===== config.mk =====
export PLATFORM = asap7
export DESIGN_NAME = hcms29xx_chain_ctrl
export DESIGN_NICKNAME = d
export VERILOG_FILES = /design/src/rtl/hcms29xx_pkg.sv /design/src/rtl/hcms_sclk_gen.sv /design/src/rtl/hcms29xx_chain_ctrl.sv
export SDC_FILE = /design/constraint.sdc
export NUM_CORES = 1
export LEC_CHECK = 0
export ABC_AREA = 1
export BUFFER_PORTS_ARGS = -buffer_cell BUFx2_ASAP7_75t_R
export CAP_MARGIN = 20
export CORE_MARGIN = 1.5
export CORE_UTILIZATION = 55
export CORNER = WC
export DETAILED_ROUTE_END_ITERATION = 8
export PLACE_DENSITY = 0.81
export SLEW_MARGIN = 20
export SYNTH_ARGS = -nofsm -noshare
export SYNTH_HDL_FRONTEND = slang
export SYNTH_SLANG_ARGS = --single-unit

===== constraint.sdc =====
# times in ps, capacitances in fF
create_clock -name clk -period 1505 [get_ports clk]
set_input_delay 301 -clock clk [delete_from_list [all_inputs] [get_ports clk]]
set_output_delay 301 -clock clk [all_outputs]
set_load 10 [all_outputs]

===== src/rtl/hcms29xx_pkg.sv =====
// Shared types and constants for the HCMS-29xx daisy-chain driver.
package hcms29xx_pkg;

  typedef enum logic [2:0] {
    ST_RST,
    ST_CLR,
    ST_INITCW,
    ST_IDLE,
    ST_SHIFT_CW,
    ST_SHIFT_DOT,
    ST_LATCH
  } state_t;

  // Serial data mode select codes carried in bit 0 of control word 1.
  localparam logic SSDM_SERIAL       = 1'b0;
  localparam logic SSDM_SIMULTANEOUS = 1'b1;

  localparam int         CW_SEL_BIT = 7;
  localparam logic [7:0] CW1_INIT   = {1'b1, 6'b000000, SSDM_SIMULTANEOUS};

endpackage


===== src/rtl/hcms_sclk_gen.sv =====
// Restartable SCLK divider: each half-period lasts CLK_DIV clks; sclk toggles only while run is high.
module hcms_sclk_gen #(
  parameter int CLK_DIV = 4
) (
  input  logic clk,
  input  logic rst_n,
  input  logic clear,
  input  logic run,
  output logic sclk,
  output logic half_stb,
  output logic rise_stb,
  output logic fall_stb
);

  localparam int CNT_W = (CLK_DIV > 1) ? $clog2(CLK_DIV) : 1;
  localparam logic [CNT_W-1:0] LAST = CNT_W'(CLK_DIV - 1);

  logic [CNT_W-1:0] cnt;

  assign half_stb = (cnt == LAST);
  assign rise_stb = half_stb && run && !sclk;
  assign fall_stb = half_stb && run && sclk;

  always_ff @(posedge clk or negedge rst_n) begin
    if (!rst_n) begin
      cnt  <= '0;
      sclk <= 1'b0;
    end else if (clear) begin
      cnt  <= '0;
      sclk <= 1'b0;
    end else begin
      cnt <= half_stb ? '0 : cnt + 1'b1;
      if (rise_stb || fall_stb) sclk <= !sclk;
    end
  end

endmodule


===== src/rtl/hcms29xx_chain_ctrl.sv =====
// Power-up sequencer and frame/control-word serialiser for a chain of HCMS-29xx units.
// Define HCMS_BLANK_PWM_EN to drive dev_blank from a free-running PWM compare against pwm_duty.
module hcms29xx_chain_ctrl #(
  parameter int N_UNITS = 2,
  parameter int UNIT_W  = 20,
  parameter int UNIT_H  = 8,
  parameter int CLK_DIV = 4,
  parameter int RST_CYC = 64,
  parameter int PWM_W   = 8
) (
  input  logic                              clk,
  input  logic                              rst_n,
  input  logic [N_UNITS*UNIT_W*UNIT_H-1:0]  frame_data,
  input  logic                              frame_valid,
  output logic                              frame_ready,
  input  logic [7:0]                        cw_data,
  input  logic                              cw_valid,
  output logic                              cw_ready,
  input  logic [PWM_W-1:0]                  pwm_duty,
  output logic                              busy,
  output logic                              dev_rst_n,
  output logic                              dev_sclk,
  output logic                              dev_din,
  output logic                              dev_rs,
  output logic                              dev_ce_n,
  output logic                              dev_blank
);

  import hcms29xx_pkg::*;

  localparam int NB   = N_UNITS * UNIT_W * UNIT_H;
  localparam int BC_W = $clog2(NB + 1);
  localparam int RC_W = (RST_CYC > 1) ? $clog2(RST_CYC + 1) : 1;
  localparam logic [BC_W-1:0] BITS_DOT = BC_W'(NB);
  localparam logic [BC_W-1:0] BITS_CW  = BC_W'(8);
  localparam logic [RC_W-1:0] RST_LAST = RC_W'(RST_CYC - 1);

  state_t          state, state_nxt, latch_ret;
  logic [NB-1:0]   sreg;
  logic [BC_W-1:0] bcnt;
  logic [BC_W-1:0] bits_tgt;
  logic [RC_W-1:0] rcnt;
  logic            half;
  logic            shifting, run, div_clear, ce_n_int;
  logic            sclk_int, half_stb, rise_stb, fall_stb;
  logic            cw_take, frame_take;

  assign shifting   = state inside {ST_CLR, ST_INITCW, ST_SHIFT_CW, ST_SHIFT_DOT};
  assign run        = shifting && half;
  assign div_clear  = (state_nxt != state);
  assign cw_take    = (state == ST_IDLE) && cw_valid;
  assign frame_take = (state == ST_IDLE) && frame_valid && !cw_valid;
  assign bits_tgt   = (state == ST_INITCW || state == ST_SHIFT_CW) ? BITS_CW : BITS_DOT;

  assign busy        = (state != ST_IDLE);
  assign cw_ready    = (state == ST_IDLE);
  assign frame_ready = (state == ST_IDLE) && !cw_valid;

  hcms_sclk_gen #(.CLK_DIV(CLK_DIV)) u_sclk (
    .clk      (clk),
    .rst_n    (rst_n),
    .clear    (div_clear),
    .run      (run),
    .sclk     (sclk_int),
    .half_stb (half_stb),
    .rise_stb (rise_stb),
    .fall_stb (fall_stb)
  );

  always_comb begin
    state_nxt = state;
    unique case (state)
      ST_RST:       if (rcnt == RST_LAST) state_nxt = ST_CLR;
      ST_CLR, ST_INITCW, ST_SHIFT_CW, ST_SHIFT_DOT:
                    if (fall_stb && bcnt == bits_tgt) state_nxt = ST_LATCH;
      ST_LATCH:     if (half && half_stb) state_nxt = latch_ret;
      ST_IDLE: begin
        if (cw_take)         state_nxt = ST_SHIFT_CW;
        else if (frame_take) state_nxt = ST_SHIFT_DOT;
      end
      default:      state_nxt = ST_RST;
    endcase
  end

  // Shift states spend their first half-period with ce_n high; LATCH spends its second one that way.
  always_comb begin
    ce_n_int = 1'b1;
    if (shifting)                ce_n_int = !half;
    else if (state == ST_LATCH)  ce_n_int = half;
  end

  always_ff @(posedge clk or negedge rst_n) begin
    if (!rst_n) begin
      state     <= ST_RST;
      latch_ret <= ST_INITCW;
      sreg      <= '0;
      bcnt      <= '0;
      rcnt      <= '0;
      half      <= 1'b0;
      dev_rs    <= 1'b0;
      dev_rst_n <= 1'b0;
    end else begin
      state     <= state_nxt;
      dev_rst_n <= (state_nxt != ST_RST);
      half      <= div_clear ? 1'b0 : (half | half_stb);
      rcnt      <= (state == ST_RST) ? rcnt + 1'b1 : '0;
      if (div_clear)     bcnt <= '0;
      else if (rise_stb) bcnt <= bcnt + 1'b1;
      if (fall_stb) sreg <= {sreg[NB-2:0], 1'b0};
      if (div_clear) begin
        case (state_nxt)
          ST_CLR: begin
            sreg      <= '0;
            dev_rs    <= 1'b0;
            latch_ret <= ST_INITCW;
          end
          ST_INITCW: begin
            sreg      <= {CW1_INIT, {(NB-8){1'b0}}};
            dev_rs    <= 1'b1;
            latch_ret <= ST_IDLE;
          end
          ST_SHIFT_CW: begin
            sreg      <= {cw_data, {(NB-8){1'b0}}};
            dev_rs    <= 1'b1;
            latch_ret <= ST_IDLE;
          end
          ST_SHIFT_DOT: begin
            sreg      <= frame_data;
            dev_rs    <= 1'b0;
            latch_ret <= ST_IDLE;
          end
          default: ;
        endcase
      end
    end
  end

  // Pin-side registers keep sclk, din and ce_n aligned so data only moves with sclk low.
  always_ff @(posedge clk or negedge rst_n) begin
    if (!rst_n) begin
      dev_sclk <= 1'b0;
      dev_din  <= 1'b0;
      dev_ce_n <= 1'b1;
    end else begin
      dev_sclk <= sclk_int;
      dev_din  <= shifting ? sreg[NB-1] : 1'b0;
      dev_ce_n <= ce_n_int;
    end
  end

`ifdef HCMS_BLANK_PWM_EN
  logic [PWM_W-1:0] pwm_cnt;

  always_ff @(posedge clk or negedge rst_n) begin
    if (!rst_n) begin
      pwm_cnt   <= '0;
      dev_blank <= 1'b1;
    end else begin
      pwm_cnt   <= pwm_cnt + 1'b1;
      dev_blank <= (state inside {ST_RST, ST_CLR, ST_INITCW}) ? 1'b1 : (pwm_cnt >= pwm_duty);
    end
  end
`else
  logic pwm_unused;
  assign pwm_unused = ^pwm_duty;

  // Without PWM the display stays blanked until init completes, then brightness is set by CW0.
  always_ff @(posedge clk or negedge rst_n) begin
    if (!rst_n)                      dev_blank <= 1'b1;
    else if (state_nxt == ST_IDLE)   dev_blank <= 1'b0;
  end
`endif

endmodule


===== asap7_excerpts/config.mk =====
# From asap7/config.mk (excerpt)
# A value set with ?= is a default, which the design's own settings replace.
export DONT_USE_CELLS          = *x1p*_ASAP7* *xp*_ASAP7*
export DONT_USE_CELLS          += SDF* ICG*
export IO_PLACER_H             ?= M4
export IO_PLACER_V             ?= M5
export PLACE_DENSITY ?= 0.60
export MIN_ROUTING_LAYER       ?= M2
export MIN_CLK_ROUTING_LAYER   ?= M4
export MAX_ROUTING_LAYER       ?= M7

===== asap7_excerpts/tech.lef =====
# From asap7/lef/asap7_tech_1x_201209.lef (excerpt)
LAYER M1
  TYPE ROUTING ;
  DIRECTION VERTICAL ;
  PITCH 0.036 ;
  WIDTH 0.018 ;
END M1
LAYER M2
  TYPE ROUTING ;
  DIRECTION HORIZONTAL ;
  WIDTH 0.018 ;
  PITCH 0.045 0.036 ;
END M2
LAYER M3
  TYPE ROUTING ;
  DIRECTION VERTICAL ;
  PITCH 0.036 ;
  WIDTH 0.018 ;
END M3
LAYER M4
  TYPE ROUTING ;
  DIRECTION HORIZONTAL ;
  PITCH 0.048 ;
  WIDTH 0.024 ;
END M4
LAYER M5
  TYPE ROUTING ;
  DIRECTION VERTICAL ;
  PITCH 0.048 ;
  WIDTH 0.024 ;
END M5
LAYER M6
  TYPE ROUTING ;
  DIRECTION HORIZONTAL ;
  PITCH 0.064 ;
  WIDTH 0.032 ;
END M6
LAYER M7
  TYPE ROUTING ;
  DIRECTION VERTICAL ;
  PITCH 0.064 ;
  WIDTH 0.032 ;
  TYPE ROUTING ;
  DIRECTION VERTICAL ;
END M7
# From asap7/lef/asap7sc7p5t_28_R_1x_220121a.lef (excerpt)
SITE asap7sc7p5t
  CLASS CORE ;
  SIZE 0.054 BY 0.270 ;
END asap7sc7p5t

===== asap7_excerpts/setRC.tcl =====
# From asap7/setRC.tcl (excerpt)
# kohm/um and fF/um, for estimates until the routed wires are extracted.
set_layer_rc -layer M2 -resistance 4.62311E-02 -capacitance 1.84542E-01
set_layer_rc -layer M3 -resistance 3.63251E-02 -capacitance 1.53955E-01
set_layer_rc -layer M4 -resistance 2.03083E-02 -capacitance 1.89434E-01
set_layer_rc -layer M5 -resistance 1.93005E-02 -capacitance 1.71593E-01
set_layer_rc -layer M6 -resistance 1.18619E-02 -capacitance 1.76146E-01
set_layer_rc -layer M7 -resistance 1.25311E-02 -capacitance 1.47030E-01
set_wire_rc -signal -resistance 3.23151E-02 -capacitance 1.73323E-01
set_wire_rc -clock -resistance 5.13971E-02 -capacitance 1.44549E-01

===== asap7_excerpts/cells.lib =====
/* Parts of the Liberty data used for synthesis and timing (excerpt, values as in the source). It
   holds, for a selection of cell families, the type with the most instances after synthesis of run
   1. Some cells of the worst setup path after synthesis of run 1 are included. Some of that path's
   arcs have their delay table, in full. Further tables are examples, with their first few index
   points only. Units and nominal conditions, the same in each file, are given once. Other cells,
   attributes and tables are omitted. */
/* asap7/lib/NLDM/asap7sc7p5t_AO_RVT_SS_nldm_211120.lib.gz */
library (asap7sc7p5t_AO_RVT_SS_nldm_211120) {
  delay_model : table_lookup;
  capacitive_load_unit (1,ff);
  leakage_power_unit : "1pW";
  time_unit : "1ps";
  voltage_unit : "1V";
  nom_temperature : 100;
  nom_voltage : 0.63;
  operating_conditions (PVT_0P63V_100C) {
    process : 1;
    temperature : 100;
    voltage : 0.63;
  }
  cell (AO21x1_ASAP7_75t_R) {
    area : 0.08748;
    leakage_power () {
      value : 1595.57;
    }
    pin (Y) {
      direction : output;
      function : "(A1 * A2) + (B)";
      max_capacitance : 46.08;
    }
    pin (A1) {
      direction : input;
      capacitance : 0.514506;
      rise_capacitance : 0.514506;
      fall_capacitance : 0.50706;
    }
    pin (A2) {
      direction : input;
      capacitance : 0.528252;
      rise_capacitance : 0.528014;
      fall_capacitance : 0.528252;
    }
    pin (B) {
      direction : input;
      capacitance : 0.529141;
      rise_capacitance : 0.525341;
      fall_capacitance : 0.529141;
    }
  }
}
/* asap7/lib/NLDM/asap7sc7p5t_OA_RVT_SS_nldm_211120.lib.gz */
library (asap7sc7p5t_OA_RVT_SS_nldm_211120) {
  lu_table_template (delay_template_7x7_x1) {
    variable_1 : input_net_transition;
    variable_2 : total_output_net_capacitance;
  }
  cell (OA21x2_ASAP7_75t_R) {
    area : 0.10206;
    pin (Y) {
      direction : output;
      function : "(A1 * B) + (A2 * B)";
      max_capacitance : 92.16;
      timing () {
        related_pin : "A1";
        timing_sense : positive_unate;
        timing_type : combinational;
        cell_fall (delay_template_7x7_x1) {
          index_1 ("5, 10, 20, 40, 80, 160, 320");
          index_2 ("1.44, 2.88, 5.76, 11.52, 23.04, 46.08, 92.16");
          values ( \
            "36.3496, 41.6444, 50.326, 65.4204, 93.859, 149.856, 261.464", \
            "37.5927, 42.8843, 51.5694, 66.707, 95.1537, 151.156, 262.763", \
            "39.8877, 45.1951, 53.8744, 69.0198, 97.4958, 153.471, 265.095", \
            "44.634, 49.9064, 58.593, 73.675, 102.134, 158.12, 269.721", \
            "52.34, 57.9114, 66.7817, 82.0701, 110.547, 166.51, 277.919", \
            "63.6196, 69.3167, 78.7831, 94.3901, 123.102, 179.091, 290.639", \
            "78.4419, 84.8605, 94.8235, 111.069, 140.155, 196.44, 308.087" \
          );
        }
      }
    }
    pin (A1) {
      direction : input;
      capacitance : 0.513005;
      rise_capacitance : 0.508331;
      fall_capacitance : 0.513005;
    }
    pin (A2) {
      direction : input;
      capacitance : 0.542924;
      rise_capacitance : 0.542924;
      fall_capacitance : 0.542145;
    }
    pin (B) {
      direction : input;
      capacitance : 0.531608;
      rise_capacitance : 0.531608;
      fall_capacitance : 0.525547;
    }
  }
}
/* asap7/lib/NLDM/asap7sc7p5t_SEQ_RVT_SS_nldm_220123.lib */
library (asap7sc7p5t_SEQ_RVT_SS_nldm_220123) {
  power_lut_template (passive_power_template_7x1) {
    variable_1 : input_transition_time;
  }
  cell (DFFASRHQNx1_ASAP7_75t_R) {
    area : 0.37908;
    leakage_power () {
      value : 4004.39;
    }
    pin (QN) {
      direction : output;
      function : "IQN";
      max_capacitance : 46.08;
    }
    pin (CLK) {
      direction : input;
      capacitance : 0.433982;
      rise_capacitance : 0.433982;
      fall_capacitance : 0.433396;
      internal_power () {
        when : "(!D * !RESETN * !SETN * !QN)";
        rise_power (passive_power_template_7x1) {
          index_1 ("5, 10, 20");
          values ( \
            "0.212268, 0.210696, 0.208206" \
          );
        }
      }
    }
    pin (D) {
      direction : input;
      capacitance : 0.527811;
      rise_capacitance : 0.527811;
      fall_capacitance : 0.521693;
    }
    pin (RESETN) {
      direction : input;
      capacitance : 0.704025;
      rise_capacitance : 0.704025;
      fall_capacitance : 0.701066;
    }
    pin (SETN) {
      direction : input;
      capacitance : 1.02641;
      rise_capacitance : 1.02641;
      fall_capacitance : 1.0259;
    }
    ff (IQN,IQNN) {
      clear : "!SETN";
      clocked_on : "CLK";
      next_state : "!D";
      preset : "!RESETN";
    }
  }
}
/* asap7/lib/NLDM/asap7sc7p5t_SIMPLE_RVT_SS_nldm_211120.lib.gz */
library (asap7sc7p5t_SIMPLE_RVT_SS_nldm_211120) {
  lu_table_template (delay_template_7x7_x1) {
    variable_1 : input_net_transition;
    variable_2 : total_output_net_capacitance;
  }
  cell (AND2x2_ASAP7_75t_R) {
    area : 0.08748;
    leakage_power () {
      value : 2258.46;
    }
    pin (Y) {
      direction : output;
      function : "(A * B)";
      max_capacitance : 92.16;
      timing () {
        related_pin : "A";
        timing_sense : positive_unate;
        timing_type : combinational;
        cell_rise (delay_template_7x7_x1) {
          index_1 ("5, 10, 20, 40, 80, 160, 320");
          index_2 ("1.44, 2.88, 5.76, 11.52, 23.04, 46.08, 92.16");
          values ( \
            "28.3316, 34.0124, 44.018, 62.8871, 99.9702, 173.82, 321.398", \
            "29.7593, 35.4373, 45.4499, 64.3206, 101.411, 175.287, 322.839", \
            "32.3821, 38.0424, 48.0519, 66.9258, 104.02, 177.899, 325.455", \
            "37.2507, 42.8406, 52.8431, 71.8235, 108.918, 182.801, 330.359", \
            "44.7784, 50.621, 60.8046, 79.8156, 116.901, 190.783, 338.347", \
            "55.4536, 61.563, 71.9783, 91.0546, 128.687, 202.33, 349.725", \
            "69.5772, 76.2501, 87.1494, 106.332, 143.554, 217.55, 365.145" \
          );
        }
      }
    }
    pin (A) {
      direction : input;
      capacitance : 0.447496;
      rise_capacitance : 0.447496;
      fall_capacitance : 0.437154;
    }
    pin (B) {
      direction : input;
      capacitance : 0.490388;
      rise_capacitance : 0.489888;
      fall_capacitance : 0.490388;
    }
  }
}

-- The excerpt's cells in the synthesized netlist of run 1
- instances and area (cell type ; count ; total area (um^2)):
    AND2x2 ; 632 ; 55.287
    AO21x1 ; 631 ; 55.200
    DFFASRHQNx1 ; 350 ; 132.678
    OA21x2 ; 5 ; 0.510
    other types (21) ; 819 ; 68.366
    total ; 2437 ; 312.041

-- Cell delays on the worst setup path before layout of run 1
No wires, ideal clock.
- kind: input to register
- arrival at the input port: 301.0 ps
- arc by arc (cell type ; pins ; edges ; input transition (ps) ; output load (fF) ; arc delay (ps) ; arrival at the output (ps)):
    INVx1 ; A to Y ; fall to rise ; 0.0 ; 0.45 ; 6.4 ; 307.4
    AND2x2 ; A to Y ; rise to rise ; 9.5 ; 11.65 ; 64.6 ; 372.0
    INVx1 ; A to Y ; rise to fall ; 90.0 ; 1.45 ; 33.8 ; 405.8
    OA21x2 ; A1 to Y ; fall to fall ; 35.9 ; 1.75 ; 44.8 ; 450.6
    INVx1 ; A to Y ; fall to rise ; 19.6 ; 1.07 ; 17.4 ; 467.9
    AOI21x1 ; B to Y ; rise to fall ; 21.2 ; 3.73 ; 26.2 ; 494.2
    NAND3x2 ; B to Y ; fall to rise ; 51.7 ; 8.29 ; 57.5 ; 551.7
    NAND3x2 ; A to Y ; rise to fall ; 85.5 ; 9.98 ; 52.2 ; 603.9
    NAND2x2 ; B to Y ; fall to rise ; 67.7 ; 3.28 ; 38.2 ; 642.1
    BUFx3 ; A to Y ; rise to rise ; 43.9 ; 5.47 ; 44.6 ; 686.6
    BUFx2 ; A to Y ; rise to rise ; 32.6 ; 5.53 ; 48.4 ; 735.0
    AO21x1 ; A2 to Y ; rise to rise ; 44.8 ; 0.53 ; 34.3 ; 769.3
- data arrival time: 769.3 ps
- required time: 1469.4 ps
- path slack: 700.1 ps

==> results of run 1 <==
-- how the worst max path moves through the flow --
stage / start / cells past startpoint / endpoint
final: state[1] / 15 / sreg[184]
after detailed placement: state[1] / 13 / sreg[205]
after floorplan: cw_valid / 12 / dev_rs
after global routing: state[1] / 15 / sreg[182]
after global placement: state[2] / 13 / sreg[184]
after CTS: state[1] / 13 / sreg[182]
-- through the flow --
step,power (mW),hold WS [ps]
after floorplan,0.1292,84.04
after global placement,0.1455,88.90
after detailed placement,0.1456,89.51
after CTS,0.3086,89.24
after global routing,0.3173,92.28
final,0.3083,89.38
-- logic make-up after synthesis --
group                     after synthesis  synth area share (%)
and+or+nand+nor                       942                 26.67
buffers and inverters                 350                 6.864
other                                   1               0.01402
AOI/OAI and AO/OA                     792                 23.83
xor gates and xnor gates                2                0.1028
DFF                                   350                 42.52
-- layout make-up --
class	count	area, sq um	area share, %
Inverter	161	7.115	1.983
Tie cell	350	15.31	4.267
Timing Repair Buffer	385	32.13	8.957
Multi-Input combinational cell	1736	157.9	44.01
Sequential cell	350	132.7	36.98
Clock inverter	4	0.3499	0.09754
Clock buffer	32	8.194	2.284
Tap cell	174	5.074	1.414
-- report_power, final --
| part | internal, mW | total (mW) | switching [mW] |
|---|---|---|---|
| sequential | 0.117 | 0.118 | 0 |
| combinational | 0.00944 | 0.0260 | 0.0126 |
| clock | 0.0898 | 0.165 | 0.0747 |
-- per-layer routing --
metal	share of wire [%]	vias to the layer above	track usage [%]
M3	49	1517	21.86
M7	0	-	0
M4	11	252	2.366
M1	-	8590	-
M6	0	0	0
M5	4.3	4	2.774
M2	36	12120	26.02
-- state kept, by name, indices dropped and copies added (netlist names) --
register / cells
bcnt: 9
dev_blank: 1
dev_ce_n: 1
dev_din: 1
dev_rs: 1
dev_rst_n: 1
dev_sclk: 1
half: 1
latch_ret: 1
rcnt: 7
sreg: 320
state: 3
u_sclk.cnt: 2
u_sclk.sclk: 1
-- placed cells by master (no fill, tap or decap), types with 8 or more instances in the layout --
master and count:
BUFx5 12, BUFx16f 28, OAI21x1 129, DFFASRHQNx1 350
NAND2x1 42, INVx1 158, NOR2x1 233, AOI22x1 8
BUFx2 350, AO21x1 631, AOI21x1 17, TIEHIx1 350
AND2x2 632, AND3x1 21
-- worst reg2reg max path, stage delays in order (launching register included) --
cell,delay [ps]
DFFASRHQNx1,129
INVx2,50
NOR2x1,48
AOI21x1,71
NOR2x2,88
NAND2x2,131
OAI21x1,38
AOI21x1,42
XOR2x2,56
NAND2x2,90
BUFx5,90
BUFx16f,48
BUFx16f,61
BUFx5,111
AND2x2,89
AO21x1,28
-- synth_stat cells --
master,instances
AND2x2,632
AND3x1,21
AO21x1,631
AO31x2,2
AOI21x1,17
AOI22x1,8
BUFx2,152
BUFx3,36
BUFx4f,1
DFFASRHQNx1,350
INVx1,159
INVx2,2
NAND2x1,42
NAND2x2,3
NAND3x1,1
NAND3x2,2
NOR2x1,233
NOR2x2,2
OA21x2,5
OAI21x1,129
OR3x1,5
OR5x1,1
TIEHIx1,1
XNOR2x2,1
XOR2x2,1
==> metrics.log, run 1 <==
INFO  metric worst_setup_path_end_kind = flip-flop
INFO  metric setup_violations = 0
INFO  metric grt_util_all_layers = 10.84%
INFO  metric num_antenna_cells = 0
INFO  metric synth.area.top_cells = DFFASRHQNx1, AND2x2, AO21x1
INFO  metric reg2reg_depth = 15
INFO  metric layout-drive-gt1-share = 35.52%
INFO  metric reg2reg_from = state[1]
INFO  metric rsz0062_at_grt = no
INFO  metric outcome = completed
INFO  metric placement.cell_area = 346.2 sq um
INFO  metric synthesis.area = 312.0 sq um
INFO  metric cts.repair.resized = 0
INFO  metric drt.antenna.violating_nets = 0
INFO  metric synth_cell_types = 25
INFO  metric weighted_congestion_reported_at_the_end_of_routability_driven_placement = approximately 0.57
INFO  metric clock_sinks = between 300 and 400
INFO  metric ctsRootBufferMaster = BUFx8
INFO  metric cts-root-to-sink-buffers = 3
INFO  metric layout.filler_cells = 2885
INFO  metric pre_cts_slack = 315.1 ps
INFO  metric cts.clk_slew.worst_paths = between 20 and 25 ps
INFO  metric cellLeakagePower = a little under 5000 nW
INFO  metric yosys_warnings = 1
INFO  metric final_core_util = 64.28%
INFO  metric worstPathRequired = roughly 1600 ps
INFO  metric dr_total_vias = 22480
INFO  metric hp-start = latch_ret[0]
INFO  metric yosysSeqAreaShare = 42.52%
INFO  metric worst_path_cell_chain = INVx2, NOR2x1, AOI21x1, NOR2x2, NAND2x2, OAI21x1, AOI21x1, XOR2x2, NAND2x2, BUFx5, BUFx16f, BUFx16f, BUFx5, AND2x2, AO21x1
INFO  metric timing.critical_path.buf_inv = 5
INFO  metric avgViaCountPerCell = just over 7
INFO  metric i_o_pins = ~350
INFO  metric largest_net_degree_at_the_start_of_global_routing = 113
INFO  metric clock.fmax = 828.4 MHz
INFO  metric m2Wirelength = 2391 um
INFO  metric vias_in_the_first_global_route = 21050
INFO  metric routed_wire_length_per_instance = 2.087 um
INFO  metric placement.io_buffers = 340
INFO  metric grt_pass1_wl = 10650 um
INFO  metric clk-insertion-delay-late = 130 ps
INFO  metric r2r_end = sreg[184]
INFO  metric critPathKind = reg -> reg
INFO  metric finish.instance_area = 358.8 sq um
INFO  metric largest_stage_delay_worst_path = about 130 ps
INFO  metric synthToLayoutAreaGrowth = 14.97%
INFO  metric setup_ws_post_layout = 297.8 ps
INFO  metric dr_wl_m4 = approximately 720 um
INFO  metric post-cts-setup-buffer-count = 0
INFO  metric coreArea = 558.1 sq um
INFO  metric m3_wirelength = ~3300 um
INFO  metric drt_iter0_markers = a little under 500
INFO  metric timing.final.crit_share = approximately four fifths
INFO  metric grt_remaining_overflow = 0
INFO  metric nNetsFinal = ~3300
INFO  metric cp_slowest_cell = DFFASRHQNx1
INFO  metric cp-start-kind = flip-flop
INFO  metric min_to = latch_ret[0]
INFO  metric final-hold-violation-count = 0
INFO  metric drt_pre_antenna_iters = 4
INFO  metric ys_seq_elements = 350
INFO  metric worst_clk_skew = 13.48 ps
INFO  metric timing.critical_path.arrival = 1300 ps
INFO  metric final-instance-count-excl-fill = between 3000 and 4000
INFO  metric route.detailed.drc = 0
INFO  metric die-width = 26.82 um
INFO  metric class_of_the_worst_hold_path = reg -> reg
INFO  metric power.density_cell_area = roughly 860 nW/um^2
INFO  metric final.setup.tns = 0 ps
INFO  metric timing.final.crit_period = 1207 ps
INFO  metric fp-row-count = 87
INFO  metric crit_family = simple AND/OR/NAND/NOR gates
INFO  metric tritoncts_clock_tree = built
INFO  metric timing.max_slew.rel_slack = 22.22%
INFO  metric drv.max_cap_violation_count = 0
INFO  metric routed_wirelength = 6662 um
INFO  metric dp_hpwl = 4552 um
INFO  metric crit_path_max_fanout = 79
INFO  metric die_area = 719.3 sq um
INFO  metric maximum_vdd_drop = about 0.62 mV
INFO  metric synth_area_leader_cell = DFFASRHQNx1
INFO  metric rrSetupSlack = 298 ps
INFO  metric post_synth_inst_count = 2437
INFO  metric worstMarginPinSlew = 248.9 ps
INFO  metric cts_hold_buf = 0
INFO  metric initial_utilization = 55.91%
INFO  metric htreeDepth = 1
INFO  metric netlist.area_leader.share = between 40% and 50%
INFO  metric cell_total_after_placement = between 3000 and 4000
INFO  metric die_h = 26.82 um
INFO  metric final-max-slew-violation-count = 0
INFO  metric syn-mean-instance-area = 0.1280 sq um
INFO  metric number_of_buffers_created_by_cts = 21
INFO  metric whs_path_depth = 1
Power figures use the tool's default switching activity.
==> inputs of run 2 (changes only) <==
--- a/config.mk
+++ b/config.mk
@@ -9,10 +9,10 @@
 export BUFFER_PORTS_ARGS = -buffer_cell BUFx2_ASAP7_75t_R
 export CAP_MARGIN = 20
 export CORE_MARGIN = 1.5
-export CORE_UTILIZATION = 55
+export CORE_UTILIZATION = 53
 export CORNER = WC
 export DETAILED_ROUTE_END_ITERATION = 8
-export PLACE_DENSITY = 0.81
+export PLACE_DENSITY = 0.82
 export SLEW_MARGIN = 20
 export SYNTH_ARGS = -nofsm -noshare
 export SYNTH_HDL_FRONTEND = slang
==> constraint.sdc (replaced) <==
# times in ps, capacitances in fF
create_clock -name clk -period 1030 [get_ports clk]
set_input_delay 206 -clock clk [delete_from_list [all_inputs] [get_ports clk]]
set_output_delay 206 -clock clk [all_outputs]
set_load 10 [all_outputs]
==> run 2 against run 1 <==
Cell count up 0.34%. Wire length decreased by 0.63%. Flip-flop and latch count unchanged. Setup slack lost 180 ps. Clock skew fell by 0.27 ps. Die area increased by 3.3%. Sequential power rose by 46%. Sequential share of layout area rose by 0.15 points. Fmax grew 32%. Clock power grew 35%. Count of clock-buffer cells in the layout shrank 3. Core utilization down 3.0 points. Critical path type unchanged. Critical endpoint is now sreg[26]. Largest power group unchanged.
==> metrics.log, run 2 (synthesized netlist as in run 1, its figures left out) <==
INFO  metric outcome = completed
INFO  metric dp_hpwl = 4712 um (+3.5%)
INFO  metric routed_wire_length_per_instance = 2.067 um (-0.97%)
INFO  metric timing.critical_path.arrival = 1008 ps (-291 ps)
INFO  metric cellLeakagePower = 4787 nW (-1.3%)
INFO  metric class_of_the_worst_hold_path = reg -> reg
INFO  metric cp-start-kind = flip-flop
INFO  metric routed_wirelength = 6620 um (-0.63%)
INFO  metric worstPathRequired = 1121 ps (-476 ps)
INFO  metric final_core_util = 61.32% (-3.0 points)
INFO  metric largest_registers = sreg (320), bcnt (9), rcnt (7)
INFO  metric timing.max_slew.rel_slack = 25.07% (+2.8 points)
INFO  metric largest_net_degree_at_the_start_of_global_routing = 87 (-23%)
INFO  metric maximum_vdd_drop = 0.8365 mV (+36%)
INFO  metric switch_pwr = 0.1230 mW (+41%)
INFO  metric clock_sinks = 350 (unchanged)
INFO  metric cts.repair.resized = 0 (unchanged)
INFO  metric die-width = 27.26 um (+1.7%)
INFO  metric post-cts-setup-buffer-count = 0 (unchanged)
INFO  metric final-hold-violation-count = 0 (unchanged)
INFO  metric coreArea = 582.6 sq um (+4.4%)
INFO  metric final-max-slew-violation-count = 0 (unchanged)
INFO  metric layout_commonest_cell = AND2x2
INFO  metric grt_util_all_layers = 10.54% (-0.29 points)
INFO  metric route.detailed.drc = 0 (unchanged)
INFO  metric power.clock.fraction = 51.8% (-1.6 points)
INFO  metric cts-root-to-sink-buffers = 3 (unchanged)
INFO  metric initial_utilization = 53.56% (-2.4 points)
INFO  metric drt_pre_antenna_iters = 4 (unchanged)
INFO  metric clk-insertion-delay-late = 131 ps (about the same)
INFO  metric cell_total_after_placement = 3166 (+0.73%)
INFO  metric clock.fmax = 1090 MHz (+32%)
INFO  metric cts_hold_buf = 0 (unchanged)
INFO  metric worstMarginPinSlew = 239.8 ps (-9.098 ps)
INFO  metric final-instance-count-excl-fill = 3203 (+0.34%)
INFO  metric num_antenna_cells = 0 (unchanged)
INFO  metric layout.filler_cells = 2978 (+3.2%)
INFO  metric rsz0062_at_grt = no
INFO  metric p_total = 0.4285 mW (+39%)
INFO  metric die_h = 27.26 um (+1.7%)
INFO  metric placement.cell_area = 348.1 sq um (+0.53%)
INFO  metric power.density_cell_area = 1199 nW/um^2 (+40%)
INFO  metric fp-row-count = 89 (+2.3%)
INFO  metric crit_path_max_fanout = 29 (-63%)
INFO  metric grt_pass1_wl = 10560 um (-0.87%)
INFO  metric timing.final.crit_share = 89.03% (+8.8 points)
INFO  metric vias_in_the_first_global_route = 21320 (+1.3%)
INFO  metric dr_total_vias = 22420 (-0.25%)
INFO  metric die_area = 743.3 sq um (+3.3%)
INFO  metric placement.io_buffers = 340 (unchanged)
INFO  metric drt_iter0_markers = 648 (+34%)
INFO  metric final.setup.tns = 0 ps (unchanged)
INFO  metric sw_frac_of_total = 28.71% (+0.40 points)
INFO  metric worst_setup_path_end_kind = flip-flop
INFO  metric combinationalPowerShare = 8.2% (-0.2 points)
INFO  metric weighted_congestion_reported_at_the_end_of_routability_driven_placement = 0.5664 (-0.46%)
INFO  metric cell_internal_power = 0.3007 mW (+39%)
INFO  metric tritoncts_clock_tree = built
INFO  metric synthToLayoutAreaGrowth = 14.49%
INFO  metric largest_reg_flops = 320 (unchanged)
INFO  metric layout_common_cells = AND2x2, AO21x1, BUFx2
INFO  metric drv.max_cap_violation_count = 0 (unchanged)
INFO  metric timing.final.crit_period = 917.0 ps (-290.1 ps)
INFO  metric nNetsFinal = 3356 (+0.33%)
INFO  metric critPathKind = reg -> reg
INFO  metric finish.instance_area = 357.3 sq um (-0.41%)
INFO  metric setup_violations = 0 (unchanged)
INFO  metric grt_remaining_overflow = 0 (unchanged)
INFO  metric drt.antenna.violating_nets = 0 (unchanged)
INFO  metric ctsRootBufferMaster = BUFx8
INFO  metric layout-drive-gt1-share = 35.67% (+0.15 points)
INFO  metric worst_clk_skew = 13.21 ps (-0.2697 ps)
INFO  metric number_of_buffers_created_by_cts = 21 (unchanged)
INFO  metric avgViaCountPerCell = 7.001 (-0.59%)
INFO  metric rrSetupSlack = 113 ps (-185 ps)
INFO  metric max_flop_register = sreg
INFO  metric cts.clk_slew.worst_paths = 21 ps (-2 ps)
INFO  metric i_o_pins = 349 (unchanged)
INFO  metric htreeDepth = 1 (unchanged)
INFO  metric seq_power_share = 40.0% (+1.9 points)
## run 2: changes by cell type in the layout (fill, tap and decap cells not counted), sizes merged
| cell | change |
|---|---|
| INV | -1 |
| BUF | +8 |
## run 2: layer usage
layer  global-route usage, %  vias to the layer above  wire length, um
M1                         -                     8608                -
M3                     21.80                     1477             3261
M4                     1.848                      226              702
M6                         0                        0                0
M7                         0                        -                0
M5                     2.646                        0              291
M2                     25.28                    12110             2364
## run 2: final timing paths
path / endpoint / cells past startpoint / startpoint
worst max-delay path: sreg[26] / 13 / state[2]
worst min-delay path: dev_din / 1 / sreg[319]
worst max register to register: sreg[26] / 13 / state[2]
worst min register to register: dev_din / 1 / sreg[319]
max in group asynchronous: dev_blank / 2 / rst_n
min in group asynchronous: sreg[114] / 1 / rst_n
## run 2: area by class of cell
cell class | count | area, sq um | share of cell area, %
Timing Repair Buffer | 396 | 31.49 | 8.815
Clock inverter | 3 | 0.2624 | 0.07346
Clock buffer | 29 | 7.319 | 2.049
Tap cell | 178 | 5.190 | 1.453
Sequential cell | 350 | 132.7 | 37.14
Multi-Input combinational cell | 1736 | 157.9 | 44.20
Inverter | 161 | 7.115 | 1.992
Tie cell | 350 | 15.31 | 4.285
## run 2: through the flow
stage	hold WS (ps)	setup WS (ps)
finish	88.35	113.0
CTS	87.44	117.0
floorplan	84.04	241.9
global route	85.78	75.70
detailed placement	87.82	116.3
global placement	87.68	130.1
## run 2: power by group through the flow
| stage | Combinational [mW] | Sequential, mW | Clock, mW |
|---|---|---|---|
| 5_1_grt | 0.0373 | 0.171 | 0.234 |
| 3_5_place_dp | 0.0347 | 0.176 | 0 |
| 6_report | 0.0351 | 0.172 | 0.222 |
| 2_1_floorplan | 0.0109 | 0.176 | 0 |
| 3_3_place_gp | 0.0343 | 0.176 | 0 |
| 4_1_cts | 0.0347 | 0.172 | 0.224 |
## run 2: worst max-delay path, stage by stage (launching register included)
cell and delay (ps):
DFFASRHQNx1 131, AOI21x1 61, INVx1 46, AOI21x1 66, NOR2x2 81, NAND2x2 55
OAI21x1 26, AOI21x1 41, XOR2x2 56, NAND2x2 64, BUFx5 85, BUFx3 80
AND2x2 49, AO21x1 23
==> inputs of run 3 (changes only) <==
--- a/config.mk
+++ b/config.mk
@@ -9,11 +9,10 @@
 export BUFFER_PORTS_ARGS = -buffer_cell BUFx2_ASAP7_75t_R
 export CAP_MARGIN = 20
 export CORE_MARGIN = 1.5
-export CORE_UTILIZATION = 53
+export CORE_UTILIZATION = 55
 export CORNER = WC
 export DETAILED_ROUTE_END_ITERATION = 8
-export PLACE_DENSITY = 0.82
-export SLEW_MARGIN = 20
+export PLACE_DENSITY = 0.81
 export SYNTH_ARGS = -nofsm -noshare
 export SYNTH_HDL_FRONTEND = slang
 export SYNTH_SLANG_ARGS = --single-unit
==> constraint.sdc (replaced) <==
# times in ps, capacitances in fF
create_clock -name clk -period 1090 [get_ports clk]
set_input_delay 218 -clock clk [delete_from_list [all_inputs] [get_ports clk]]
set_output_delay 218 -clock clk [all_outputs]
set_load 10 [all_outputs]
==> run 3 against run 2 <==
Count of clock-buffer cells in the layout shrank 1. Register-to-register slack lost 19 ps. Sequential share of layout area grew 0.18 points. Global-route usage grew 0.37 points. Flip-flop and latch count is the same. Via count grew 0.37%. Sequential power shrank 6%. Cell area shrank 0.48%. Non-clock buffer count shrank 6. Largest power group unchanged. Hold slack lost 0.26 ps. Setup slack lost 19 ps.
==> metrics.log, run 3 (synthesized netlist as in run 1, its figures left out) <==
INFO  metric outcome = completed
INFO  metric layout_common_cells = AND2x2, AO21x1, BUFx2
INFO  metric maximum_vdd_drop = 0.8606 mV (+2.9%)
INFO  metric largest_net_degree_at_the_start_of_global_routing = 105 (+21%)
INFO  metric timing.final.crit_period = 996.4 ps (+79.39 ps)
INFO  metric critPathKind = reg -> reg
INFO  metric cts_hold_buf = 0 (unchanged)
INFO  metric ctsRootBufferMaster = BUFx8
INFO  metric routed_wire_length_per_instance = 2.074 um (+0.37%)
INFO  metric grt_use_m2 = 26.20% (+0.91 points)
INFO  metric pre_cts_slack = 104.0 ps (-12.28 ps)
INFO  metric number_of_buffers_created_by_cts = 21 (unchanged)
INFO  metric final-hold-violation-count = 0 (unchanged)
INFO  metric rrSetupSlack = 94 ps (-19 ps)
INFO  metric placement.io_buffers = 340 (unchanged)
INFO  metric largest_reg_flops = 320 (unchanged)
INFO  metric nNetsFinal = 3350 (-0.18%)
INFO  metric worstMarginPinSlew = 277.8 ps (+38.00 ps)
INFO  metric power.clock.fraction = 52.5% (+0.7 points)
INFO  metric drv.max_cap_violation_count = 0 (unchanged)
INFO  metric routed_wirelength = 6632 um (+0.18%)
INFO  metric cp-start-kind = flip-flop
INFO  metric sw_frac_of_total = 29.36% (+0.65 points)
INFO  metric dp_hpwl = 4679 um (-0.70%)
INFO  metric vias_in_the_first_global_route = 21150 (-0.81%)
INFO  metric clk-insertion-delay-late = 135 ps (+4 ps)
INFO  metric fp-row-count = 87 (-2.2%)
INFO  metric worstPathRequired = 1210 ps (+89 ps)
INFO  metric dr_total_vias = 22510 (+0.37%)
INFO  metric cell_internal_power = 0.2855 mW (-5.1%)
INFO  metric drt.antenna.violating_nets = 0 (unchanged)
INFO  metric seq_power_share = 39.5% (-0.5 points)
INFO  metric tritoncts_clock_tree = built
INFO  metric htreeDepth = 1 (unchanged)
INFO  metric final_core_util = 63.71% (+2.4 points)
INFO  metric i_o_pins = 349 (unchanged)
INFO  metric worst_clk_skew = 13.83 ps (+0.6153 ps)
INFO  metric die_h = 26.82 um (-1.6%)
INFO  metric final.hold.worst_slack = 88.09 ps (-0.2591 ps)
INFO  metric largest_registers = sreg (320), bcnt (9), rcnt (7)
INFO  metric class_of_the_worst_hold_path = reg -> reg
INFO  metric cts.clk_slew.worst_paths = 23 ps (about the same)
INFO  metric setup_ws_post_layout = 93.59 ps (-19.39 ps)
INFO  metric cts.repair.resized = 0 (unchanged)
INFO  metric rsz0062_at_grt = no
INFO  metric grt_pass1_wl = 10720 um (+1.6%)
INFO  metric r2r_end = sreg[317]
INFO  metric grt_util_all_layers = 10.92% (+0.37 points)
INFO  metric layout.filler_cells = 2873 (-3.5%)
INFO  metric drt_pre_antenna_iters = 5 (+1)
INFO  metric coreArea = 558.1 sq um (-4.2%)
INFO  metric post-cts-setup-buffer-count = 0 (unchanged)
INFO  metric drt_iter0_markers = 628 (-3.1%)
INFO  metric switch_pwr = 0.1206 mW (-1.9%)
INFO  metric setup_violations = 0 (unchanged)
INFO  metric clock.fmax = 1004 MHz (-8.0%)
INFO  metric timing.final.crit_share = 91.41% (+2.4 points)
INFO  metric weighted_congestion_reported_at_the_end_of_routability_driven_placement = 0.5723 (+1.0%)
INFO  metric whs_path_depth = 1 (unchanged)
INFO  metric layout-drive-gt1-share = 35.63% (-0.043 points)
INFO  metric clock_sinks = 350 (unchanged)
INFO  metric grt_remaining_overflow = 0 (unchanged)
INFO  metric final-max-slew-violation-count = 0 (unchanged)
INFO  metric route.detailed.drc = 0 (unchanged)
INFO  metric placement.cell_area = 347.6 sq um (-0.13%)
INFO  metric reg2reg_from = state[1]
INFO  metric gr-max-usage-layer = M2
INFO  metric global_route.usage.m3 = 22.14% (+0.34 points)
INFO  metric reg2reg_depth = 15 (+2)
INFO  metric hp-start = latch_ret[0]
INFO  metric final.setup.tns = 0 ps (unchanged)
INFO  metric num_antenna_cells = 0 (unchanged)
INFO  metric cts-root-to-sink-buffers = 3 (unchanged)
INFO  metric timing.critical_path.arrival = 1116 ps (+108 ps)
INFO  metric min_to = latch_ret[0]
INFO  metric synthToLayoutAreaGrowth = 13.95%
INFO  metric max_flop_register = sreg
INFO  metric layout_commonest_cell = AND2x2
INFO  metric m4_usage = 2.239% (+0.39 points)
INFO  metric initial_utilization = 55.91% (+2.4 points)
INFO  metric die-width = 26.82 um (-1.6%)
INFO  metric die_area = 719.3 sq um (-3.2%)
INFO  metric finish.instance_area = 355.6 sq um (-0.48%)
INFO  metric power.density_cell_area = 1155 nW/um^2 (-3.7%)
INFO  metric avgViaCountPerCell = 7.040 (+0.56%)
INFO  metric worst_setup_path_end_kind = flip-flop
INFO  metric combinationalPowerShare = 8.1% (about the same)
INFO  metric crit_path_max_fanout = 64 (+120%)
INFO  metric cellLeakagePower = 4712 nW (-1.6%)
INFO  metric timing.max_slew.rel_slack = 13.19% (-12 points)
-- run 3: worst max path at each step --
stage	from	endpoint	cells past startpoint
after floorplan	state[1]	dev_rs	14
final	state[1]	sreg[317]	15
after global placement	state[1]	sreg[319]	15
after CTS	state[1]	sreg[317]	15
after detailed placement	state[1]	sreg[317]	15
after global routing	state[1]	sreg[318]	15
-- run 3: routing by layer --
layer / vias up / wire [um]
M1: 8599 / -
M2: 12130 / 2334
M3: 1545 / 3254
M4: 234 / 752
M5: 0 / 289
M6: 0 / 0
M7: - / 0
-- run 3: layout make-up --
cell class                      count  area (sq um)  share of cell area [%]
Sequential cell                   350         132.7                   37.32
Multi-Input combinational cell   1736         157.9                   44.41
Clock buffer                       28         7.246                   2.038
Tie cell                          350         15.31                   4.306
Timing Repair Buffer              390         29.52                   8.304
Clock inverter                      8        0.7144                  0.2009
Inverter                          161         7.115                   2.001
Tap cell                          174         5.074                   1.427
-- run 3: power groups by stage --
| stage | Clock (mW) | Sequential (mW) | Combinational, mW |
|---|---|---|---|
| 5_1_grt | 0.227 | 0.162 | 0.0353 |
| 4_1_cts | 0.217 | 0.162 | 0.0329 |
| 3_5_place_dp | 0 | 0.166 | 0.0329 |
| 6_report | 0.215 | 0.162 | 0.0332 |
| 3_3_place_gp | 0 | 0.166 | 0.0326 |
| 2_1_floorplan | 0 | 0.166 | 0.0106 |
-- run 3: critical path: stages (launching register included) --
cell         delay (ps)
DFFASRHQNx1         128
INVx2                49
NOR2x1               49
INVx1                33
OAI21x1              36
NAND2x1              50
NOR2x2               91
AOI21x1              48
OAI21x1              40
AOI21x1              31
NOR2x1               33
NAND2x2              64
BUFx3               134
AOI21x1             112
NAND2x1              50
OAI21x1              23
-- run 3: metrics by stage --
| stage | std cells | power [mW] |
|---|---|---|
| 5_1_grt | 3197 | 0.4237 |
| 3_5_place_dp | 3161 | 0.1989 |
| 3_3_place_gp | 3161 | 0.1986 |
| 6_report | 3197 | 0.4108 |
| 2_1_floorplan | 2786 | 0.1766 |
| 4_1_cts | 3197 | 0.4124 |
